==> config.mk <==
export PLATFORM = ihp-sg13g2
export DESIGN_NAME = bcd_display_scan
export DESIGN_NICKNAME = d
export VERILOG_FILES = /design/src/rtl/bcd_display_scan.sv
export SDC_FILE = /design/constraint.sdc
export NUM_CORES = 1
export LEC_CHECK = 0
export BUFFER_PORTS_ARGS = -buffer_cell sg13g2_buf_2
export CAP_MARGIN = 20
export CORE_UTILIZATION = 35
export CTS_BUF_LIST = sg13g2_buf_2
export CTS_CLUSTER_SIZE = 5
export DETAILED_ROUTE_END_ITERATION = 8
export SYNTH_ARGS = -nofsm -noshare
export SYNTH_HDL_FRONTEND = slang
export SYNTH_SLANG_ARGS = --single-unit
==> constraint.sdc <==
create_clock -name clk -period 1.3 [get_ports clk]
set_clock_uncertainty 0.2 [all_clocks]
set_input_delay 0.13 -clock clk [delete_from_list [all_inputs] [get_ports clk]]
set_output_delay 0.13 -clock clk [all_outputs]
set_load 0.02 [all_outputs]
==> src/rtl/bcd_display_scan.sv <==
// Four-digit common-anode 7-segment scanner for a latched BCD result word.
// Define LEADING_ZERO_BLANK_EN to suppress leading zero digits.
module bcd_display_scan #(
    parameter int REFRESH_DIV = 27000,
    parameter int CNT_W       = $clog2(REFRESH_DIV)
) (
    input  logic            clk,
    input  logic            rst,
    input  logic            load,
    input  logic            clear,
    input  logic [3:0][3:0] resultado,
    output logic [3:0]      an,
    output logic [6:0]      seg,
    output logic            busy
);

    localparam logic [CNT_W-1:0] TC = CNT_W'(REFRESH_DIV - 1);

    function automatic logic [6:0] decode(input logic [3:0] d);
        logic [6:0] s;
        case (d)
            4'd0:    s = 7'b1000000;
            4'd1:    s = 7'b1111001;
            4'd2:    s = 7'b0100100;
            4'd3:    s = 7'b0110000;
            4'd4:    s = 7'b0011001;
            4'd5:    s = 7'b0010010;
            4'd6:    s = 7'b0000010;
            4'd7:    s = 7'b1111000;
            4'd8:    s = 7'b0000000;
            4'd9:    s = 7'b0010000;
            default: s = 7'b0111111;
        endcase
        return s;
    endfunction

    logic [3:0][3:0]  value_q, value_d;
    logic             valid_q, valid_d;
    logic [CNT_W-1:0] cnt_q, cnt_d;
    logic [1:0]       dig_q, dig_d;
    logic [3:0]       an_q, an_d;
    logic [6:0]       seg_q, seg_d;
    logic             tc;
    logic [3:0]       supp;

    always_ff @(posedge clk or negedge rst) begin
        if (!rst) begin
            value_q <= '0;
            valid_q <= 1'b0;
            cnt_q   <= '0;
            dig_q   <= 2'd0;
            an_q    <= 4'b1111;
            seg_q   <= 7'b1111111;
        end else begin
            value_q <= value_d;
            valid_q <= valid_d;
            cnt_q   <= cnt_d;
            dig_q   <= dig_d;
            an_q    <= an_d;
            seg_q   <= seg_d;
        end
    end

`ifdef LEADING_ZERO_BLANK_EN
    logic z3, z2, z1;
    assign z3 = (value_q[3] == 4'd0);
    assign z2 = (value_q[2] == 4'd0);
    assign z1 = (value_q[1] == 4'd0);
    // a digit goes dark only if it and all higher digits are zero
    assign supp = {z3, z3 & z2, z3 & z2 & z1, 1'b0};
`else
    assign supp = 4'b0000;
`endif

    always_comb begin
        value_d = value_q;
        valid_d = valid_q;
        if (clear) begin
            valid_d = 1'b0;
        end else if (load) begin
            value_d = resultado;
            valid_d = 1'b1;
        end
    end

    always_comb begin
        tc    = (cnt_q == TC);
        cnt_d = tc ? '0 : cnt_q + CNT_W'(1);
        dig_d = tc ? dig_q + 2'd1 : dig_q;
    end

    // the slot after a wrap is dark so the old digit never ghosts
    always_comb begin
        an_d  = 4'b1111;
        seg_d = 7'b1111111;
        if (!tc && valid_q && !supp[dig_q]) begin
            an_d[dig_q] = 1'b0;
            seg_d       = decode(value_q[dig_q]);
        end
    end

    assign an   = an_q;
    assign seg  = seg_q;
    assign busy = valid_q;

endmodule
Word level (Yosys, flattened, before mapping)
Memories as Yosys holds them, arrays and structs flattened.
Index checks and enable logic that the tools add are counted.
- $add $sub $neg: 2
- order comparisons: 2
- eq/ne operators: 1
- multiplexer cells: 11
- bitwise logic cells: 2
- reductions and logical operators: 7
- operators by type and width (kind ; number):
    adder 15 x 1 -> 15 bit (second input constant) ; 1
    equality test 15 bit (second input constant) ; 1
    2-to-1 mux 15 bit ; 1
    binary-select mux 4 bit (select 2 bit) ; 1
    2-to-1 mux 4 bit ; 2
    2-to-1 mux 7 bit ; 1
    2-to-1 mux 1 bit ; 4
    NOT 4 bit ; 1
    logical AND 1 bit ; 3
    < comparator 2 x 3 -> 1 bit (second input constant) ; 1
    adder 2 x 1 -> 2 bit (second input constant) ; 1
    binary-select mux 1 bit (select 2 bit) ; 1
    demux 1 bit (select 2 bit) ; 1
    >= comparator 2 x 1 -> 1 bit (second input constant) ; 1
    logical NOT 1 bit ; 2
    AND reduction 2 bit ; 1
    nonzero test 2 bit ; 1
    NOT 1 bit ; 1
- flip-flop bits (word level): 45
- ROM bits: 112
- input bits: 20
- output and inout port bits: 12
- memories kept: 1
- memories (name ; words ; bits a word ; read ports ; clocked after Yosys merged registers in ; wr ports ; RTL line ; source):
    (name not given) ; 16 ; 7 ; 1 ; 0 ; 0 ; 21 ; case (d)

Longest topological paths before layout
Gate-level depths: netlist (run 1).
- depth after elaboration: 6
- gate-level depth with buffers: 6

Worst setup path after synthesis (run 1)
Ideal clock, no wire load.
- path kind: register -> register
- start point: register dig_q[1]
- end point: register seg_q[3] (netlist: seg[3])
- library setup time: 0.135 ns
- data arrival time: 0.915 ns
- required time: 0.965 ns
- setup slack: 0.050 ns
- stages on the path, launching flop included: 6
- cell sequence: dfrbpq_1 buf_16 mux4_1 or2_1 and2_1 nor4_2
- longest elaborated chain between the ends: 5
- elaborated cells on any way between the ends: 8
- ends and longest elaborated chain (what ; RTL line ; source):
    from (decl) ; 40 ; logic [1:0] dig_q, dig_d;
    from (signal assigned) ; 58 ; dig_q <= dig_d;
    branches (longest 4 deep; another with memory read (16 x 7 bit)) ; - ;
    2-to-1 mux 7 bit (*) ; 96 ; if (!tc && valid_q && !supp[dig_q]) begin
    to (signal assigned) ; 60 ; seg_q <= seg_d;
    to (decl) ; 42 ; logic [6:0] seg_q, seg_d;
Mark *: on every way between the ends. The select of a mux whose other input is x is not followed.
A chain may end at the register's enable or synchronous reset.

Worst setup path after layout (run 1)
Same ends and word-level chain as after synthesis.

==> results.md, run 1 <==
* Status: finished, final reports clean
* Pre-CTS setup slack at -17.7 ps
* Initial Util at 35.6%
* Clock slew at reported path FFs at 70 ps
* Initial antenna violation count at 0
* Via density at 5.21
* Syn_nets at 199
* Fmax at 0.782 GHz
* Critical path type: flop to flop
* DRT Pass-1 Iters at 4
* Crit path max-delay family: multiplexers
* # rows at 27
* Share of cells above drive strength 1 at 22.7%
* Finished Cell Area at 0.00469 mm²
* Die W at 138 µm
* Critical path arrival at 1210 ps
* Worst Tran Pin Value at 225 ps
* RSZ-0062 raised after global routing: yes
* Nets at 292
* Startpoint types: flop
* Wire length on Metal4 at 23 µm
* Initial DRC count at 86
* Synth area leader: dfrbpq_1
* CP Max Fanout at 5
* Crit-path max cell delay at 300 ps
* Tapcells inserted at 0
* RePlAce Congestion at 0.498
* Largest net degree at the start of global routing at 9
* Filler instances at 632
* Max-fanout violation count at 0
* # DRC at 0
* DRT antenna net count at 0
* CTS buffer count at 9
* Reg area at 0.00222 mm²
* Yosys reg bits at 45
* Worst EP required at 1240 ps
* Cell Area, Placed at 0.00415 mm²
* Critical path's slowest cell: mux4_1
* Metal2 Wirelength at 3210 µm
* Root Buffer: buf_2
* Vias in the first global route at 1583
* Core ar. at 0.0105 mm²
* Slew Limit Fails at 0
* Cells after synthesis at 179
* I/O pins at 32
* Final WS setup at 21.6 ps
* Clk Latency, worst-skew pair at 260 ps
* # diodes at 0
* Clock sinks at 45
* Drt total wl at 5760 µm
* First-pass GRT wire length at 9330 µm
* Vias post-DR at 1423
* Crit end category: flop
* Worst rel slew slack at 91.0%
* Wire length per cell at 21.1 µm
* Synth top area cells: dfrbpq_1 (59%), mux2_1 (7.7%), mux4_1 (4.1%)
* Period minus WS final at 1280 ps
* Number of port buffers at 31
* Top cell type's share of synthesized area at 58.8%
* Static Leakage at 390 nW
* Metal3 wire length at 2520 µm
* Die height at 138 µm
* Commonest non-fill, non-tap cell in the layout: buf_2
* Netlist Area Pre-Place at 0.00375 mm²
* Yosys cell types at 29
* Post-layout util at 44.5%
* CTS tree: done
* Minimum hold slack at 53.3 ps
* MaxCap Viol Count at 0
* Final Hold Fails at 0
* Bufs and invs on worst path at 1
* Mapped Avg Cell Area at 20.9 µm²
* # setup viols final at 0
* Die footprint at 0.0192 mm²
* Commonest cells after routing, fill and taps aside: buf_2 (45), dfrbpq_1 (38), buf_1 (33), inv_1 (20), dlygate4sd3_1 (19)
* Clk buf depth at 2
* Worst VDD drop at 5.55 mV
* Crit path cell chain: mux4_1 > buf_1 > or3_2 > a21oi_2 > nor4_2
* Area Growth Syn to Fin at 25.0%
* Yosys warns at 1
* Setup TNS at 0 ps
* Multi-input gate area at 0.00133 mm²
* Final worst path period share at 98.3%
* Htree depth at 3
* Seq/Total Area, Yosys at 58.8%
* Pwr Density at 581 mW/mm²
* Post-DP HPWL at 4130 µm
* Grt ovf at 0
* Min-delay worst type: input pin to flop
* Gr usage total at 4.35%
through the flow:
step	power (mW)	cells
after global placement	2.27	229
after CTS	2.72	262
after floorplan	2.17	179
after global routing	2.83	273
after detailed placement	2.28	229
final	2.72	273
tightest hold or removal path, cell delays in order:
cell     delay [ps]
buf_2            60
nor2b_1          90
buf_8            90
mux2_1          120
kinds of logic after synthesis:
group | count (synthesis) | share of synthesized area [%]
xor gates and xnor gates | 13 | 5.03
AOI/OAI and AO/OA | 18 | 4.60
DFF | 45 | 58.8
buffers and inverters | 27 | 5.81
and+or+nand+nor | 56 | 13.9
muxes | 20 | 11.8
repair_timing:
action / CTS / global route
setup buffers: 2 / 11
setup endpoints to repair: 6 / 23
hold endpoints to repair: 19 / 0
resized for setup: 1 / 12
pin swaps: 1 / 7
hold buffers: 19 / 0
cell type report:
class,count,area share [%]
repair buffers,91,20.0
multi-input cells,107,28.5
flip-flops and latches,45,47.3
inverters,18,2.13
clock buffers,9,1.74
clock inverters,3,0.348
cells in the mapped netlist (all sizes together):
cell type  instances
a221oi             1
inv               18
nand2              9
and4               1
xor2               8
a21oi              9
and3               1
nor3               5
buf                9
or3                5
mux2              16
xnor2              5
and2               5
nand4              4
or2                3
nor2              13
nor4               2
nand3              4
a21o               1
dfrbpq            45
o21ai              7
nor2b              4
mux4               4
path summary, 6_finish.rpt:
path | startpoint | to | slack (ps) | cells after the start
max | dig_q[1] | seg[3] | 20 | 5
min | load | value_q[13] | 50 | 4
max reg2reg | dig_q[1] | seg[3] | 20 | 5
min reg2reg | cnt_q[1] | cnt_q[1] | 100 | 1
max in group asynchronous | rst | value_q[10] | 280 | 4
min in group asynchronous | rst | cnt_q[5] | 260 | 2
registers in the layout, summed over array words and instances, names as in the netlist:
name and cells:
an 4, busy 1, cnt_q 15, dig_q 2, seg 7, value_q 16
layer usage:
| metal | vias up | part of all wire [%] | global-route usage (%) |
|---|---|---|---|
| Metal1 | 826 | - | - |
| Metal2 | 589 | 56 | 11.0 |
| Metal3 | 8 | 44 | 6.92 |
| Metal4 | 0 | 0.40 | 0 |
| Metal5 | - | 0 | 0 |
report_power, final:
| group | switching (mW) | total [mW] | internal [mW] |
|---|---|---|---|
| Combinational | 0.132 | 0.307 | 0.174 |
| Sequential | 0.0313 | 1.99 | 1.96 |
| Clock | 0.282 | 0.426 | 0.144 |
| Total | 0.445 | 2.72 | 2.28 |
Note: power is estimated with default switching activity, not from simulation.
==> run 2: changes to the inputs <==
==> constraint.sdc (replaced) <==
create_clock -name clk -period 1.52 [get_ports clk]
set_clock_uncertainty 0.2 [all_clocks]
set_input_delay 0.152 -clock clk [delete_from_list [all_inputs] [get_ports clk]]
set_output_delay 0.152 -clock clk [all_outputs]
set_load 0.02 [all_outputs]
==> results.md, run 2 (synthesis gave the netlist of run 1 again) <==
* Crit path cell chain: mux4_1 > buf_1 > nor2b_1 > and2_1 > nor4_2
* Max FFs per register at 16
* Pwr Density at 513 mW/mm²
* Post-layout util at 42.6%
* Die footprint at 0.0192 mm²
* Cell Area, Placed at 0.00408 mm²
* Nets at 273
* Clk Latency, worst-skew pair at 260 ps
* CP Max Fanout at 6
* Root Buffer: buf_2
* Core ar. at 0.0105 mm²
* Post-DP HPWL at 4150 µm
* Finished Cell Area at 0.00449 mm²
* # rows at 27
* Clock sinks at 45
* Status: finished, final reports clean
* Die height at 138 µm
* # diodes at 0
* RePlAce Congestion at 0.486
* DRT antenna net count at 0
* Startpoint types: flop
* Grt ovf at 0
* Vias in the first global route at 1555
* Fmax at 0.727 GHz
* I/O pins at 32
* Initial antenna violation count at 0
* Static Leakage at 405 nW
* Most flops, register: value_q
* Crit end category: flop
* Initial Util at 35.6%
* CTS-repair resized insts at 0
* Final WS setup at 145 ps
* Share of cells above drive strength 1 at 17.3%
* Slew Limit Fails at 0
* DRT Pass-1 Iters at 3
* Die W at 138 µm
* Critical path type: flop to flop
* Wire length on Metal4 at 18 µm
* Min-delay worst type: input pin to async pin
* Commonest non-fill, non-tap cell in the layout: dfrbpq_1
* Commonest cells after routing, fill and taps aside: dfrbpq_1 (45), buf_2 (40), buf_1 (22), inv_1 (21), dlygate4sd3_1 (18)
* Final worst path period share at 90.4%
* RSZ-0062 raised after global routing: no
* Worst EP required at 1440 ps
* Vias post-DR at 1402
* Critical path's slowest cell: mux4_1
* Crit-path max cell delay at 330 ps
* Tapcells inserted at 0
* Pre-CTS setup slack at 121 ps
* Worst rel slew slack at 85.1%
* Crit path max-delay family: multiplexers
* Via density at 5.52
* # DRC at 0
* Bufs and invs on worst path at 1
* Initial DRC count at 43
* Htree depth at 3
* Max-fanout violation count at 0
* CTS buffer count at 9
* Clock slew at reported path FFs at 70 ps
* Critical path arrival at 1300 ps
* Period minus WS final at 1370 ps
* Setup TNS at 0 ps
* Gr usage total at 4.35%
* Drt total wl at 5600 µm
* Metal2 Wirelength at 3050 µm
* # setup viols final at 0
* Number of port buffers at 31
* Worst VDD drop at 5.24 mV
* Area Growth Syn to Fin at 19.7%
* Final Hold Fails at 0
* First-pass GRT wire length at 9180 µm
* Largest net degree at the start of global routing at 9
* CTS tree: done
* Worst Tran Pin Value at 374 ps
* Wire length per cell at 22.0 µm
* Metal3 wire length at 2530 µm
* Clk buf depth at 2
* MaxCap Viol Count at 0
==> run 2: where the power goes <==
group	switching, mW	internal (mW)
clock network	0.236	0.123
registers	0.0277	1.67
logic	0.105	0.136
==> run 2: final timing paths <==
path,from,end,slack (ps),cells after the start
setup / recovery,dig_q[1],seg[3],150,5
hold / removal,rst,cnt_q[0],50,2
setup reg to reg,dig_q[1],seg[3],150,5
hold reg to reg,cnt_q[0],cnt_q[0],90,1
max in group asynchronous,rst,value_q[2],900,2
min in group clk,cnt_q[0],cnt_q[0],90,1
==> run 2: repair_timing <==
item                       4_1_cts  5_1_grt
setup endpoints to repair        0        8
hold buffers                    18        0
setup buffers                    0        2
hold endpoints to repair        17        0
==> run 2: through the flow <==
stage / total power [mW] / std cells / hold WS (ps)
floorplan: 1.86 / 179 / 7.85
global placement: 1.94 / 222 / 65.8
detailed placement: 1.94 / 222 / 74.5
CTS: 2.32 / 252 / 42.4
global route: 2.40 / 254 / 29.7
finish: 2.30 / 254 / 46.8
==> run 2: routing by layer <==
layer	global-route usage (%)	share of wire, %
Metal5	0	0
Metal3	7.01	45
Metal2	10.9	54
Metal4	0	0.32
==> run 2: cell type report <==
type | instances | area, µm²
inverters | 18 | 98.0
clock inverters | 3 | 16.3
fillers | 626 | 6050
clock buffers | 9 | 81.6
multi-input cells | 107 | 1330
flip-flops and latches | 45 | 2200
repair buffers | 72 | 758
==> run 3: changes to the inputs <==
--- a/config.mk
+++ b/config.mk
@@ -8,7 +8,6 @@
 export BUFFER_PORTS_ARGS = -buffer_cell sg13g2_buf_2
 export CAP_MARGIN = 20
 export CORE_UTILIZATION = 35
-export CTS_BUF_LIST = sg13g2_buf_2
 export CTS_CLUSTER_SIZE = 5
 export DETAILED_ROUTE_END_ITERATION = 8
 export SYNTH_ARGS = -nofsm -noshare
==> results.md, run 3 (synthesis gave the netlist of run 1 again) <==
* Drt total wl at 5580 µm
* Max-fanout violation count at 0
* Gate power share at 10.0%
* Register-to-register setup slack at 150 ps
* Worst rel slew slack at 85.3%
* Clk Latency, worst-skew pair at 230 ps
* CTS tree: done
* Startpoint types: flop
* Commonest non-fill, non-tap cell in the layout: dfrbpq_1
* Die W at 138 µm
* Critical path type: flop to flop
* Status: finished, final reports clean
* Htree depth at 3
* DRT Pass-1 Iters at 4
* Worst VDD drop at 5.25 mV
* Crit-path max cell delay at 330 ps
* Commonest cells after routing, fill and taps aside: dfrbpq_1 (45), buf_2 (31), buf_1 (22), inv_1 (21), dlygate4sd3_1 (18)
* Post-Layout Cell Count at 254
* Fmax at 0.731 GHz
* Final Hold Fails at 0
* Setup TNS at 0 ps
* Min-delay worst type: input pin to async pin
* Clock sinks at 45
* Die height at 138 µm
* Crit path cell chain: mux4_1 > buf_1 > nor2b_1 > and2_1 > nor4_2
* Most flops, register: value_q
* Total power at 2.42 mW
* CP Max Fanout at 6
* Post-DP HPWL at 4150 µm
* Vias post-DR at 1415
* RSZ-0062 raised after global routing: no
* Wire length on Metal4 at 28 µm
* Initial Util at 35.6%
* Switching share of power at 15.6%
* Vias in the first global route at 1549
* Reported net switching power at 0.376 mW
* Die footprint at 0.0192 mm²
* Gr usage total at 4.34%
* Metal2 Wirelength at 3020 µm
* Pre-CTS setup slack at 121 ps
* Grt ovf at 0
* Final WS setup at 152 ps
* Internal Pwr Total at 2.04 mW
* Crit path max-delay family: multiplexers
* MaxCap Viol Count at 0
* Tapcells inserted at 0
* Nets at 273
* Clock power frac at 19.3%
* Worst Tran Pin Value at 369 ps
* Crit end category: flop
* Area Growth Syn to Fin at 21.0%
* Clk buf depth at 2
* Clock slew at reported path FFs at 50 ps
* # diodes at 0
* Final worst path period share at 90.0%
* CTS buffer count at 9
* Share of cells above drive strength 1 at 17.3%
* Critical path's slowest cell: mux4_1
* First-pass GRT wire length at 9190 µm
* # setup viols final at 0
* Number of port buffers at 31
* Critical path arrival at 1260 ps
* Flop pwr share at 70.7%
* # rows at 27
* Bufs and invs on worst path at 1
* Wire length per cell at 22.0 µm
* Max FFs per register at 16
* DRT antenna net count at 0
* Initial antenna violation count at 0
* Period minus WS final at 1370 ps
* RePlAce Congestion at 0.486
* Root Buffer: buf_4
* # DRC at 0
* DR top layer: Metal4
* Metal3 wire length at 2530 µm
* Pwr Density at 533 mW/mm²
* Largest net degree at the start of global routing at 9
* Slew Limit Fails at 0
* CTS-repair resized insts at 0
* Worst EP required at 1420 ps
* Placed cells at 222
* Initial DRC count at 50
* Via density at 5.57
* Filler instances at 629
* I/O pins at 32
* Core ar. at 0.0105 mm²
* Static Leakage at 402 nW
run 3: changes by cell type in the layout (fill, tap and decap cells not counted):
cell,previous run,this run
buf_4,0,9
buf_2,40,31
run 3: area by class of cell:
type                            count  area, µm²  area share [%]
Clock buffer                        9        131            2.88
Clock inverter                      3       16.3           0.360
Inverter                           18       98.0            2.16
Multi-Input combinational cell    107       1330            29.3
Sequential cell                    45       2200            48.6
Timing Repair Buffer               72        758            16.7
run 3: worst paths after layout:
path                            startpoint          end  cells past startpoint
worst max-delay path              dig_q[1]       seg[3]                      5
worst min-delay path                   rst     cnt_q[0]                      2
worst max register to register    dig_q[1]       seg[3]                      5
worst min register to register    cnt_q[0]     cnt_q[0]                      1
max in group asynchronous              rst  value_q[10]                      2
min in group clk                  cnt_q[0]     cnt_q[0]                      1
run 3: worst reg2reg max path, stage delays in order (launching register included):
cell      delay [ps]
dfrbpq_1         300
mux4_1           330
buf_1            110
nor2b_1           90
and2_1            80
nor4_2           110
run 3: layer usage:
metal	vias to the layer above	track usage, %
Metal2	617	11.1
Metal4	0	0
Metal5	-	0
Metal3	7	6.77
Metal1	791	-
run 3: power groups by stage:
stage          clock network, mW  registers (mW)  logic (mW)
2_1_floorplan                  0            1.72       0.139
3_3_place_gp                   0            1.73       0.212
3_5_place_dp                   0            1.73       0.213
4_1_cts                    0.484            1.71       0.243
5_1_grt                    0.531            1.71       0.268
6_report                   0.468            1.71       0.241
run 3: repair_timing:
action | 4_1_cts | 5_1_grt
hold buffers | 18 | 0
hold endpoints to repair | 17 | 0
endpoints found under the setup margin | 0 | 6
setup buffers | 0 | 2
run 3: stage by stage:
stage               hold slack (ps)  util, %  area (µm²)
finish                         78.0     43.0        4530
global route                   87.4     43.0        4530
CTS                            78.9     42.9        4520
detailed placement             74.5     38.7        4080
global placement               65.8     38.7        4080
floorplan                      7.85        -        3750
